File: src/rtl/csa_pipe_addsub.sv
// csa_pipe_addsub
//   Pipelined carry-select adder/subtractor. The operand is cut into
//   WIDTH/BLOCK carry-select blocks, and every pipeline stage handles the
//   same number of consecutive blocks. Each block holds two ripple-carry
//   adders, one with carry-in 0 and one with carry-in 1. The carry selected
//   by the previous block drives the mux that picks between them.
//
//   Ports
//     clk        rising-edge clock
//     rst_n      asynchronous active-low reset
//     in_valid   input transaction valid
//     in_ready   block accepts the input this cycle
//     a, b       operands, WIDTH bits
//     carry_i    carry-in for add; ignored when sub=1
//     sub        0: a+b+carry_i   1: a-b (a + ~b + 1)
//     out_valid  result valid
//     out_ready  downstream accepts the result
//     sum        result modulo 2^WIDTH
//     carry_o    carry out of the MSB (for sub, 1 = no borrow)
//     ovf        two's-complement overflow
//
//   Latency is STAGES cycles and throughput is one result per cycle. A single
//   global enable stalls every stage together, so bubbles are never squeezed
//   out of the pipeline.

module csa_pipe_addsub #(
  parameter int WIDTH  = 32,
  parameter int BLOCK  = 4,
  parameter int STAGES = 2
) (
  input  logic             clk,
  input  logic             rst_n,
  input  logic             in_valid,
  output logic             in_ready,
  input  logic [WIDTH-1:0] a,
  input  logic [WIDTH-1:0] b,
  input  logic             carry_i,
  input  logic             sub,
  output logic             out_valid,
  input  logic             out_ready,
  output logic [WIDTH-1:0] sum,
  output logic             carry_o,
  output logic             ovf
);

  localparam int NBLK     = WIDTH / BLOCK;
  localparam int STG_SAFE = (STAGES > 0) ? STAGES : 1;
  localparam int NPS      = NBLK / STG_SAFE;   // blocks per stage

  if ((WIDTH % BLOCK) != 0 || STAGES < 1 || STAGES > NBLK ||
      (NBLK % STG_SAFE) != 0) begin : g_param_check
    $error("csa_pipe_addsub: illegal WIDTH=%0d BLOCK=%0d STAGES=%0d",
           WIDTH, BLOCK, STAGES);
  end

  // Plain ripple-carry adder for one block; result is {carry_out, sum}.
  function automatic logic [BLOCK:0] rca(input logic [BLOCK-1:0] x,
                                         input logic [BLOCK-1:0] y,
                                         input logic             cin);
    logic [BLOCK:0] r;
    logic           c;
    r = '0;
    c = cin;
    for (int i = 0; i < BLOCK; i++) begin
      r[i] = x[i] ^ y[i] ^ c;
      c    = (x[i] & y[i]) | (c & (x[i] ^ y[i]));
    end
    r[BLOCK] = c;
    return r;
  endfunction

  logic             w_en;
  logic [WIDTH-1:0] w_b_eff;
  logic             w_c0;

  // Subtraction is a + ~b + 1, so the forced carry-in supplies the +1.
  assign w_b_eff = sub ? ~b : b;
  assign w_c0    = sub | carry_i;

  for (genvar k = 0; k < STAGES; k++) begin : g_stage
    logic [WIDTH-1:0] w_a_in;
    logic [WIDTH-1:0] w_b_in;
    logic [WIDTH-1:0] w_s_in;
    logic             w_c_in;
    logic             w_sub_in;
    logic             w_vld_in;
    logic [WIDTH-1:0] w_s_out;
    logic             w_c_out;
    logic [BLOCK:0]   w_r0;
    logic [BLOCK:0]   w_r1;
    logic             w_cc;
    logic             w_unused_ops;

    logic [WIDTH-1:0] r_a;
    logic [WIDTH-1:0] r_b;
    logic [WIDTH-1:0] r_s;
    logic             r_c;
    logic             r_sub;
    logic             r_vld;

    // ---- stage k input: preprocessed operands, or previous stage registers
    if (k == 0) begin : g_first
      assign w_a_in   = a;
      assign w_b_in   = w_b_eff;
      assign w_s_in   = '0;
      assign w_c_in   = w_c0;
      assign w_sub_in = sub;
      assign w_vld_in = in_valid;
    end else begin : g_next
      assign w_a_in   = g_stage[k-1].r_a;
      assign w_b_in   = g_stage[k-1].r_b;
      assign w_s_in   = g_stage[k-1].r_s;
      assign w_c_in   = g_stage[k-1].r_c;
      assign w_sub_in = g_stage[k-1].r_sub;
      assign w_vld_in = g_stage[k-1].r_vld;
    end

    // Already-consumed operand slices and the sub flag are carried but
    // not needed for arithmetic inside every stage.
    assign w_unused_ops = ^{w_a_in, w_b_in, w_sub_in};

    // Select-only carry chain: both block results are precomputed, the
    // incoming carry just picks one and forwards the matching carry.
    always_comb begin
      w_s_out = w_s_in;
      w_cc    = w_c_in;
      w_r0    = '0;
      w_r1    = '0;
      for (int j = 0; j < NPS; j++) begin
        w_r0 = rca(w_a_in[(k*NPS+j)*BLOCK +: BLOCK],
                   w_b_in[(k*NPS+j)*BLOCK +: BLOCK], 1'b0);
        w_r1 = rca(w_a_in[(k*NPS+j)*BLOCK +: BLOCK],
                   w_b_in[(k*NPS+j)*BLOCK +: BLOCK], 1'b1);
        w_s_out[(k*NPS+j)*BLOCK +: BLOCK] = w_cc ? w_r1[BLOCK-1:0]
                                                 : w_r0[BLOCK-1:0];
        w_cc = w_cc ? w_r1[BLOCK] : w_r0[BLOCK];
      end
      w_c_out = w_cc;
    end

    // ---- stage k register boundary
    always_ff @(posedge clk or negedge rst_n) begin
      if (!rst_n) begin
        r_vld <= 1'b0;
      end else if (w_en) begin
        r_vld <= w_vld_in;
      end
    end

    // Bubbles leave the data registers untouched; only valid moves.
    always_ff @(posedge clk) begin
      if (w_en && w_vld_in) begin
        r_a   <= w_a_in;
        r_b   <= w_b_in;
        r_s   <= w_s_out;
        r_c   <= w_c_out;
        r_sub <= w_sub_in;
      end
    end
  end

  logic w_unused_last;

  assign out_valid = g_stage[STAGES-1].r_vld;
  assign w_en      = !out_valid || out_ready;
  assign in_ready  = w_en;

  // Results read as zero whenever nothing valid sits at the output, which
  // also gives the cleared outputs during and right after reset.
  assign sum     = out_valid ? g_stage[STAGES-1].r_s : '0;
  assign carry_o = out_valid & g_stage[STAGES-1].r_c;
  assign ovf     = out_valid &
                   (g_stage[STAGES-1].r_a[WIDTH-1] == g_stage[STAGES-1].r_b[WIDTH-1]) &
                   (g_stage[STAGES-1].r_s[WIDTH-1] != g_stage[STAGES-1].r_a[WIDTH-1]);

  assign w_unused_last = ^{g_stage[STAGES-1].r_a, g_stage[STAGES-1].r_b,
                           g_stage[STAGES-1].r_sub};

endmodule

File: config.mk
export PLATFORM = asap7
export DESIGN_NAME = csa_pipe_addsub
export DESIGN_NICKNAME = d
export VERILOG_FILES = /design/src/rtl/csa_pipe_addsub.sv
export SDC_FILE = /design/constraint.sdc
export NUM_CORES = 1
export LEC_CHECK = 0
export BUFFER_PORTS_ARGS = -buffer_cell BUFx2_ASAP7_75t_R
export CORE_MARGIN = 1.2
export CORE_UTILIZATION = 40
export CORNER = BC
export DETAILED_ROUTE_END_ITERATION = 10
export PLACE_DENSITY = 0.66
export SYNTH_ARGS = -nofsm -noshare
export SYNTH_HDL_FRONTEND = slang
export SYNTH_SLANG_ARGS = --single-unit
File: constraint.sdc
# times in ps, capacitances in fF
create_clock -name clk -period 1375 [get_ports clk]
set_clock_uncertainty 15 [all_clocks]
set_input_delay 68.75 -clock clk [delete_from_list [all_inputs] [get_ports clk]]
set_output_delay 68.75 -clock clk [all_outputs]
set_load 2 [all_outputs]
---- After elaboration in Yosys (flattened, before gate mapping) ----
Cells that the tools add are included.
storage, ports and cells
  bits in registers ....................... 180
  input bits .............................. 70
  output and inout bits ................... 36
  logic and storage cells ................. 263
operators by class
  eq/ne operators ......................... 2
  mux-type cells .......................... 18
  bitwise logic cells ..................... 229
  reduce and logical (&&, ||, !) cells .... 4
operators with widths
  cell                 count
  $and A1 B1 Y1        83
  $xor A1 B1 Y1        80
  $mux W32             2
  $or A1 B1 Y1         57
  $mux W4              8
  $not A32 Y32         1
  $mux W1              8
  $not A1 Y1           8
  $logic_and A1 B1 Y1  2
  $eq A1 B1 Y1         1
  $logic_not A1 Y1     1
  $logic_or A1 B1 Y1   1
  $ne A1 B1 Y1         1

---- Logic depth before layout (Yosys ltp) ----
Gate-level depths: netlist of the first run.
  depth in word-level cells ............... 14
  mapped depth ............................ 29
  mapped depth without buffers ............ 29

---- Worst setup path after synthesis of the first run ----
No wires, ideal clock.
  path kind ............................... input to register
  from .................................... input port sub
  to ...................................... register g_stage[0].r_s[15]
  library setup time ...................... 15.2 ps
  arrival time ............................ 567.4 ps
  data required time ...................... 1,344.8 ps
  setup slack ............................. 777.5 ps
  stages .................................. 24
  path buffers ............................ 3
  cell sequence ........................... BUFx3 BUFx3 BUFx3 XOR2x2 FAx1 INVx1 FAx1 FAx1 MAJx2 FAx1 INVx1 FAx1 FAx1 MAJx2 FAx1 INVx1 FAx1 FAx1 MAJx2 FAx1 INVx1 FAx1 FAx1 AO21x1
between the ends
  word-level cells in the longest chain between the ends .. 13
  elaborated cells on any way between the ends .. 87
  classes of those cells .................. 5 x mux; 82 x bitwise
RTL lines
  item                                                   RTL line  text
  from (decl)                                            38        input logic sub,
  $mux W32                                               77        assign w_b_eff = sub ? ~b : b;
  $and A1 B1 Y1 / $xor A1 B1 Y1 (equally long branches)  66        c = (x[i] & y[i]) | (c & (x[i] ^ y[i]));
  $or A1 B1 Y1                                           66
  $and A1 B1 Y1                                          66
  $or A1 B1 Y1                                           66
  $and A1 B1 Y1                                          66
  $or A1 B1 Y1                                           66
  $and A1 B1 Y1                                          66
  $or A1 B1 Y1                                           66
  $mux W1 (3 in series)                                  136       w_cc = w_cc ? w_r1[BLOCK] : w_r0[BLOCK];
  $mux W4 *                                              134       w_s_out[(k*NPS+j)*BLOCK +: BLOCK] = w_cc ? w_r1[BLOCK-1:0]
  via g_stage[0].w_s_out[15]                             87        logic [WIDTH-1:0] w_s_out;
  to (signal assigned)                                   155       r_s <= w_s_out;
  to (decl)                                              96        logic [WIDTH-1:0] r_s;
The timed path passes the listed nets; every way through them passes the cells marked *.
A chain may end at the register's enable or synchronous reset.

---- Worst setup path in the final report of the first run ----
Same ends and word-level chain as after synthesis.

==> impl_metrics.env, run 1 <==
export IMPL_critPathMaxFanout=35
export IMPL_vdd_drop_max_mv=1.03
export IMPL_setup_tns_ps=0
export IMPL_dieArea_um2=229
export IMPL_ctsResizeCount=0
export IMPL_gp_congestion=0.519
export IMPL_final_area_um2=74.4
export IMPL_max_cap_violations=0
export IMPL_synth_seq_cells=86
export IMPL_final_antenna_net_count=0
export IMPL_grt_m3_usage=0.119
export IMPL_clkSinkCount=86
export IMPL_nNetsFinal=644
export IMPL_grt_busiest_layer="M2"
export IMPL_grt_start_max_net_pins=65
export IMPL_drtPass1Iterations=2
export IMPL_clock_latency_ps=48
export IMPL_cts_tree="done"
export IMPL_r2r_cells=29
export IMPL_drt_iter0_drc=53
export IMPL_placed_cell_area_um2=72.6
export IMPL_finalWirelength_um=1130
export IMPL_hold_viol=0
export IMPL_grt_total_usage=0.0629
export IMPL_worstHoldPathType="in2async"
export IMPL_cts_buffers=9
export IMPL_io_buffers=105
export IMPL_rrSetupSlack_ps=825
export IMPL_leakage_nw=45.4
export IMPL_use_m2=0.137
export IMPL_cts_max_level=3
export IMPL_worstMarginPinSlew_ps=234
export IMPL_drc=0
export IMPL_wl_per_cell_um=1.75
export IMPL_design_core_area_um2=157
export IMPL_m4_usage=0.0159
export IMPL_antenna_cells=0
export IMPL_fmax_ghz=1.71
export IMPL_dp_hpwl_um=854
export IMPL_totalPowerFinal_w=0.000380
export IMPL_fin_crit_ps=585
export IMPL_die_height_um=15.1
export IMPL_overflow=0
export IMPL_die_w_um=15.1
export IMPL_max_slew_margin_rel=0.270
export IMPL_ctsHoldBuffers=1
export IMPL_syn_cell_area_um2=64.7
export IMPL_area_growth_pct=15.1
export IMPL_crit_required_ps=1398
export IMPL_timing_final_ws_setup_ps=790
export IMPL_clk_pin_slew_ps=19
export IMPL_synthCells=459
export IMPL_setup_worst_path_end_class="flop"
export IMPL_vias=3859
export IMPL_yosys_warnings=1
export IMPL_status="complete, no violations"
export IMPL_rows=46
export IMPL_ys_seq_area_frac=0.390
export IMPL_fin_crit_sh=0.425
export IMPL_endpoint="g_stage[0].r_s[15]"
export IMPL_num_fill_cells=819
export IMPL_cts_setup_buffers=0
export IMPL_post_place_ws_ps=727
export IMPL_cts_root_buf="BUFx4"
export IMPL_reg2reg_to="g_stage[1].r_s[31]"
export IMPL_drive_gt1_frac=0.474
export IMPL_clockBufferDepth=2
export IMPL_crit_type="in2reg"
export IMPL_rsz0062_at_grt="false"
export IMPL_synth_distinct_cells=24
export IMPL_post_route_util=0.474
export IMPL_postSynthAreaPerCell_um2=0.141
export IMPL_grt_pass1_vias=3913
export IMPL_io_pin_count=106
export IMPL_start_util=0.412
export IMPL_power_density_nw_per_um2=5110
export IMPL_grt_pass1_wl_um=1860
export IMPL_finalMaxSlewViolations=0
export IMPL_r2r_start="g_stage[0].r_a[16]"
export IMPL_setup_viol=0
export IMPL_start_kind="input pin"
export IMPL_critPathLaunch="sub"
export IMPL_arrival_ps=608
export IMPL_viasPerCell=5.96
[worst max-delay path, cell delays in order]
cell,delay (ps)
BUFx2,54
AO22x1,35
AO21x1,21
FAx1,17
INVx1,12
FAx1,22
FAx1,26
MAJx2,29
FAx1,15
INVx1,12
FAx1,22
FAx1,26
MAJx2,30
FAx1,15
INVx1,13
FAx1,22
FAx1,27
MAJx2,30
FAx1,15
INVx1,14
FAx1,27
FAx1,34
AO21x1,15
[cell type report]
class	instances	area (µm²)	area share
Sequential cell	86	25.3	0.339
Inverter	52	2.27	0.0306
Multi-Input combinational cell	292	34.5	0.464
Clock inverter	2	0.146	0.00196
Tie cell	2	0.0875	0.00118
Tap cell	92	2.68	0.0360
Clock buffer	14	1.65	0.0221
Timing Repair Buffer	107	7.81	0.105
[stage by stage]
stage / hold WS, ps / cells
floorplan: 21.5 / 460
global placement: 22.4 / 630
detailed placement: 22.4 / 630
CTS: 6.51 / 647
global route: 4.71 / 647
finish: 7.08 / 647
[synth_stat cells]
library cell  number  area (µm²)
AND2x2            20        1.75
AND3x1             2       0.175
AO21x1            15        1.31
AO21x2             8       0.816
AO22x1             1       0.131
AO31x2             1       0.233
AOI21x1           41        4.78
BUFx2             14        1.02
BUFx3              8       0.700
BUFx6f             6       0.875
DFFASRHQNx1        2       0.758
DFFHQNx1          84        24.5
FAx1              24        4.90
INVx1             52        2.27
MAJx2              7       0.919
NAND2x1           20        1.75
NOR2x1            43        3.76
NOR2x2             2       0.292
OA21x2            56        5.72
OAI21x1            3       0.350
OR3x1              3       0.262
TIEHIx1            1      0.0437
XNOR2x2           31        4.97
XOR2x2            15        2.41
[per-layer routing]
metal	wire, µm	part of all wire
M7	0	0
M6	0	0
M5	91	0.081
M4	71	0.063
M3	522	0.46
M2	444	0.39
[sequential cells by signal (all words and copies together), names as in the netlist]
register and flops:
g_stage.r_vld 1, out_valid 1, g_stage.r_s 48, g_stage.r_b 17, g_stage.r_c 2, g_stage.r_a 17
[cells by family (layout without fill, tap and decap cells)]
family	after synthesis	after routing	synth area share
simple gates	90	90	0.124
buf+inv	80	175	0.0753
compound gates	125	125	0.206
other cells	1	2	0.000676
fa+ha+maj	31	31	0.0899
flops	86	86	0.390
xor+xnor	46	46	0.114
[report_power, final]
part           internal [W]  switching [W]  total [W]
clock             0.0000297      0.0000314  0.0000611
combinational     0.0000813      0.0000715   0.000153
sequential         0.000144      0.0000225   0.000166
total              0.000255       0.000125   0.000380
[cell usage in the layout (no fill, tap or decap), drive strengths merged]
master / synthesis / routed
AND2: 20 / 20
AND3: 2 / 2
AO21: 23 / 23
AO22: 1 / 1
AO31: 1 / 1
AOI21: 41 / 41
BUF: 28 / 121
DFFASRHQN: 2 / 2
DFFHQN: 84 / 84
FA: 24 / 24
INV: 52 / 54
MAJ: 7 / 7
NAND2: 20 / 20
NOR2: 45 / 45
OA21: 56 / 56
OAI21: 3 / 3
OR3: 3 / 3
TIEHI: 1 / 2
XNOR2: 31 / 31
XOR2: 15 / 15
[worst min-delay path by stage]
stage | endpoint | slack (ps) | depth (start not counted)
detailed placement | g_stage[1].r_s[11] | 22 | 1
global route | out_valid | 5 | 2
finish | out_valid | 7 | 2
floorplan | g_stage[1].r_s[11] | 22 | 1
CTS | out_valid | 7 | 2
global placement | g_stage[1].r_s[11] | 22 | 1
No activity file was read; power rests on OpenSTA's default activity.
==> run 2, diff against run 1 <==
ABC_AREA = 1   (was unset)
PLACE_DENSITY = 0.68   (was 0.66)
clock period = 520 ps   (was 1375 ps; I/O delays follow)
==> impl_metrics.env, run 2 <==
export IMPL_synth_comb_area_leader="compound AO/OA/AOI/OAI gates"
export IMPL_arrival_ps=557
export IMPL_min_to="g_stage[0].r_b[28]"
export IMPL_synth_commonest_cells="86 x AO21x1, 84 x DFFHQNx1, 76 x NOR2x1, 69 x INVx1, 44 x XOR2x2"
export IMPL_crit_type="reg2reg"
export IMPL_ctsResizeCount=0
export IMPL_antenna_cells=0
export IMPL_final_antenna_net_count=0
export IMPL_cp_depth=29
export IMPL_cpPeakStageDelay_ps=41
export IMPL_gp_congestion=0.526
export IMPL_viasPerCell=5.90
export IMPL_die_height_um=15.0
export IMPL_design_core_area_um2=156
export IMPL_io_buffers=105
export IMPL_mostFrequentLayoutCell="BUFx2"
export IMPL_start_util=0.408
export IMPL_area_growth_pct=24.2
export IMPL_power_density_nw_per_um2=12200
export IMPL_cts_tree="done"
export IMPL_vdd_drop_max_mv=2.24
export IMPL_drc=0
export IMPL_rsz0062_at_grt="true"
export IMPL_setup_viol=1
export IMPL_post_route_util=0.507
export IMPL_async_flop_share=0.0233
export IMPL_max_cap_violations=0
export IMPL_synth_fa_ha_area_frac=0.0932
export IMPL_min_from="b[28]"
export IMPL_crit_family="adder cells"
export IMPL_postSynthAreaPerCell_um2=0.134
export IMPL_wl_per_cell_um=1.72
export IMPL_synthSimpleGateAreaFrac=0.143
export IMPL_synth_top_cell_by_area="DFFHQNx1"
export IMPL_fmax_ghz=1.86
export IMPL_cts_buffers=9
export IMPL_dp_hpwl_um=896
export IMPL_worstMarginPinSlew_ps=122
export IMPL_path_buf_inv=12
export IMPL_setup_worst_path_end_class="flop"
export IMPL_layout_common_cells="173 x BUFx2, 86 x AO21x1, 84 x DFFHQNx1"
export IMPL_r2r_cells=29
export IMPL_hold_viol=0
export IMPL_grt_pass1_wl_um=2050
export IMPL_synth_top_cell_area_share=0.384
export IMPL_yosys_warnings=1
export IMPL_synth_compound_area_frac=0.160
export IMPL_ys_seq_area_frac=0.396
export IMPL_synth_xor_area_share=0.121
export IMPL_whs_path_depth=4
export IMPL_status="finished with violations"
export IMPL_fin_crit_ps=536
export IMPL_synthCells=476
export IMPL_grt_total_usage=0.0705
export IMPL_drive_gt1_frac=0.403
export IMPL_leakage_nw=47.0
export IMPL_vias=4375
export IMPL_failed_checks="setup timing"
export IMPL_start_kind="flop"
export IMPL_cts_root_buf="BUFx4"
export IMPL_finalWirelength_um=1280
export IMPL_drtPass1Iterations=4
export IMPL_placed_cell_area_um2=72.8
export IMPL_holdWs_ps=1.30
export IMPL_clock_latency_ps=48
export IMPL_rows=46
export IMPL_reg2reg_to="g_stage[1].r_s[31]"
export IMPL_nNetsFinal=740
export IMPL_final_area_um2=79.3
export IMPL_ys_flop_type="DFFHQNx1"
export IMPL_regMostFlops="g_stage.r_s"
export IMPL_synth_area_leaders="DFFHQNx1 38%, AO21x1 12%, XOR2x2 11%"
export IMPL_crit_slowest_cell="DFFHQNx1"
export IMPL_io_pin_count=106
export IMPL_timing_final_ws_setup_ps=-16.4
export IMPL_grt_start_max_net_pins=46
export IMPL_worstHoldPathType="in2reg"
export IMPL_grt_pass1_vias=4480
export IMPL_synth_distinct_cells=24
export IMPL_largest_registers="g_stage.r_s (48), g_stage.r_a (17), g_stage.r_b (17)"
export IMPL_r2r_start="g_stage[0].r_a[16]"
export IMPL_die_w_um=15.0
export IMPL_max_slew_margin_rel=0.619
export IMPL_critPathMaxFanout=2
export IMPL_drt_iter0_drc=70
export IMPL_clkSinkCount=86
export IMPL_post_place_ws_ps=-15.5
export IMPL_clk_pin_slew_ps=20
export IMPL_largest_register_ffs=48
export IMPL_clockBufferDepth=2
export IMPL_crit_required_ps=541
export IMPL_syn_cell_area_um2=63.8
export IMPL_yosysMostFrequentCell="AO21x1"
export IMPL_rrSetupSlack_ps=-16
export IMPL_synth_seq_cells=86
export IMPL_overflow=0
export IMPL_dieArea_um2=226
export IMPL_cts_max_level=3
export IMPL_finalMaxSlewViolations=0
export IMPL_fin_crit_sh=1.03
-- run 2: changes by cell type in the layout (fill, tap and decap cells not counted), sizes merged, moves of 3 or more --
cell   previous run  this run
AND3              2        21
OAI21             3        23
BUF             121       198
AOI21            41         0
XNOR2            31         4
NAND2            20         1
XOR2             15        44
NOR2             45        78
AND2             20         1
AO21             23        86
OA21             56         0
INV              54        73
OR3               3         0
-- run 2: repair_timing --
item	4_1_cts	5_1_grt
cloned	0	0
setup buffers	1	2
endpoints found under the setup margin	1	3
hold buffers	64	1
endpoints found under the hold margin	44	1
pin swaps	1	1
-- run 2: routing by layer --
| layer | GRT usage | vias to the layer above | wire length [µm] |
|---|---|---|---|
| M1 | - | 1761 | - |
| M2 | 0.147 | 2329 | 485 |
| M3 | 0.140 | 218 | 605 |
| M4 | 0.0225 | 67 | 107 |
| M5 | 0.0354 | 0 | 78 |
| M6 | 0 | 0 | 0 |
| M7 | 0 | - | 0 |
-- run 2: cells by family (layout without fill, tap and decap cells) --
kind of cell / after synthesis / count (layout)
AO/OA/AOI/OAI: 109 / 109
XOR/XNOR: 48 / 48
adder cells (fa/ha/maj): 32 / 32
buffers and inverters: 98 / 271
flip-flops: 86 / 86
other: 1 / 2
AND/OR/NAND/NOR: 102 / 102
-- run 2: worst max path at each step --
stage                         end          startpoint  slack, ps
2_1_floorplan  g_stage[0].r_s[15]                 sub         -3
6_report       g_stage[1].r_s[31]  g_stage[0].r_a[16]        -16
5_1_grt        g_stage[1].r_s[31]  g_stage[0].r_a[16]        -40
4_1_cts        g_stage[1].r_s[31]  g_stage[0].r_a[16]        -18
3_5_place_dp   g_stage[0].r_s[15]                 sub        -16
3_3_place_gp   g_stage[1].r_s[31]  g_stage[0].r_a[16]        -10
-- run 2: layout make-up --
cell class / instances / area, µm²
fill: 824 / 77.0
multi-input combinational: 291 / 33.0
sequential: 86 / 25.3
timing repair buffer: 184 / 13.6
inverter: 72 / 3.24
tap: 92 / 2.68
clock buffer: 14 / 1.37
tie: 2 / 0.0875
clock inverter: 1 / 0.0729
-- run 2: stage by stage --
| step | power, W | cells | TNS [ps] |
|---|---|---|---|
| floorplan | 0.000755 | 477 | -3.17 |
| global placement | 0.000825 | 659 | -16.1 |
| detailed placement | 0.000829 | 659 | -49.0 |
| CTS | 0.000975 | 739 | -17.7 |
| global route | 0.00100 | 742 | -62.6 |
| finish | 0.000970 | 742 | -16.4 |
-- run 2: tightest hold or removal path: cells and delay by family --
family                    cells  cell delay, ps
buffers and inverters         2              22
xor gates and xnor gates      1              17
AOI/OAI and AO/OA             1              13
-- run 2: where the power goes --
group          total (W)  switching [W]  internal (W)
registers       0.000434      0.0000541      0.000380
clock network   0.000140      0.0000809     0.0000589
logic           0.000396       0.000191      0.000205
==> run 3, diff against run 2 <==
CAP_MARGIN = 20   (was unset)
PLACE_DENSITY = 0.66   (was 0.68)
clock period = 578 ps   (was 520 ps; I/O delays follow)
==> impl_metrics.env, run 3 (synthesis gave the netlist of run 2 again) <==
export IMPL_status="complete, no violations"
export IMPL_setup_viol=0
export IMPL_hold_viol=0
export IMPL_vias=4279
export IMPL_drive_gt1_frac=0.387
export IMPL_finalWirelength_um=1240
export IMPL_gp_congestion=0.537
export IMPL_die_height_um=15.0
export IMPL_rows=46
export IMPL_cts_tree="done"
export IMPL_die_w_um=15.0
export IMPL_wl_per_cell_um=1.72
export IMPL_cts_buffers=9
export IMPL_grt_pass1_wl_um=2050
export IMPL_cts_setup_buffers=0
export IMPL_start_util=0.408
export IMPL_num_fill_cells=801
export IMPL_power_density_nw_per_um2=11300
export IMPL_worstHoldPathType="in2reg"
export IMPL_dp_cells=651
export IMPL_drt_iter0_drc=67
export IMPL_leakage_nw=46.4
export IMPL_grt_pass1_vias=4513
export IMPL_cts_root_buf="BUFx4"
export IMPL_ctsHoldBuffers=57
export IMPL_grt_total_usage=0.0707
export IMPL_crit_slowest_cell="DFFHQNx1"
export IMPL_overflow=0
export IMPL_finalMaxSlewViolations=0
export IMPL_drtPass1Iterations=3
export IMPL_crit_family="adder cells"
export IMPL_io_pin_count=106
export IMPL_critPathMaxFanout=3
export IMPL_clock_latency_ps=48
export IMPL_io_buffers=105
export IMPL_drc=0
export IMPL_dp_hpwl_um=884
export IMPL_cts_max_level=3
export IMPL_path_buf_inv=12
export IMPL_largest_registers="g_stage.r_s (48), g_stage.r_a (17), g_stage.r_b (17)"
export IMPL_placed_cell_area_um2=72.1
export IMPL_largest_register_ffs=48
export IMPL_fin_crit_ps=544
export IMPL_viasPerCell=5.90
export IMPL_arrival_ps=564
export IMPL_mostFrequentLayoutCell="BUFx2"
export IMPL_ctsResizeCount=0
export IMPL_antenna_cells=0
export IMPL_design_core_area_um2=156
export IMPL_fin_crit_sh=0.941
export IMPL_setup_worst_path_end_class="flop"
export IMPL_max_slew_margin_rel=0.612
export IMPL_max_cap_violations=0
export IMPL_worstMarginPinSlew_ps=124
export IMPL_final_antenna_net_count=0
export IMPL_grt_start_max_net_pins=46
export IMPL_clk_pin_slew_ps=18
export IMPL_nNetsFinal=722
export IMPL_clockBufferDepth=2
export IMPL_final_area_um2=78.2
export IMPL_dieArea_um2=226
export IMPL_rsz0062_at_grt="false"
export IMPL_vdd_drop_max_mv=2.04
export IMPL_cpPeakStageDelay_ps=47
export IMPL_start_kind="flop"
export IMPL_setup_tns_ps=0
export IMPL_crit_required_ps=598
export IMPL_area_growth_pct=22.5
export IMPL_clkSinkCount=86
export IMPL_regMostFlops="g_stage.r_s"
export IMPL_final_cells=725
export IMPL_crit_type="reg2reg"
export IMPL_fmax_ghz=1.84
export IMPL_layout_common_cells="165 x BUFx2, 86 x AO21x1, 84 x DFFHQNx1"
==> run 3: cell count changes in the layout (fill, tap and decap cells not counted) <==
cell / delta
BUFx8: +1
BUFx3: -11
BUFx2: -8
BUFx12: +2
BUFx4f: -2
INVx3: +1
==> run 3: layer usage <==
layer / wire length (µm) / global-route usage / vias to the layer above / share of wire
M7: 0 / 0 / - / 0
M6: 0 / 0 / 0 / 0
M5: 80 / 0.0376 / 0 / 0.064
M4: 84 / 0.0210 / 72 / 0.068
M3: 582 / 0.138 / 200 / 0.47
M2: 496 / 0.150 / 2280 / 0.40
M1: - / - / 1727 / -
==> run 3: metrics by stage <==
step           hold slack (ps)  utilization  total power [W]  setup WS (ps)
2_1_floorplan            -3.00            -         0.000677           20.0
3_3_place_gp              7.35        0.462         0.000736           39.8
3_5_place_dp              7.44        0.462         0.000740           35.6
4_1_cts                  0.266        0.500         0.000894           29.4
5_1_grt                 0.0651        0.500         0.000919           5.95
6_report                  2.50        0.500         0.000888           33.9
==> run 3: area by class of cell <==
class | instances | area [µm²] | area share
multi-input cells | 291 | 33.0 | 0.421
inverters | 72 | 3.24 | 0.0414
clock buffers | 14 | 1.71 | 0.0218
well taps | 92 | 2.68 | 0.0343
clock inverters | 2 | 0.146 | 0.00186
flip-flops and latches | 86 | 25.3 | 0.323
repair buffers | 166 | 12.1 | 0.155
tie cells | 2 | 0.0875 | 0.00112
==> run 3: path summary, 6_finish.rpt <==
| check | startpoint | to | slack, ps | depth (start not counted) |
|---|---|---|---|---|
| min | a[9] | g_stage[0].r_s[9] | 2 | 4 |
| max | g_stage[0].r_b[16] | g_stage[1].r_s[31] | 34 | 29 |
| max in group asynchronous | rst_n | out_valid | 523 | 6 |
| min in group asynchronous | rst_n | g_stage[0].r_vld | 12 | 6 |
| min reg2reg | g_stage[0].r_s[0] | g_stage[1].r_s[0] | 18 | 1 |
| max reg2reg | g_stage[0].r_b[16] | g_stage[1].r_s[31] | 34 | 29 |
==> run 3: where the power goes <==
part           switching [W]  internal [W]  leakage [nW]  total [W]
sequential         0.0000484      0.000342          13.4   0.000390
clock              0.0000761     0.0000743          1.48   0.000150
combinational       0.000170      0.000177          31.6   0.000347
total               0.000295      0.000593          46.4   0.000888
==> run 3: worst reg2reg max path: cells and delay by family, from the launching register on <==
| family | cells | stage delay [ps] |
|---|---|---|
| AOI/OAI and AO/OA | 1 | 13 |
| adders and majority gates | 16 | 308 |
| buffers and inverters | 12 | 149 |
| DFF | 1 | 46 |
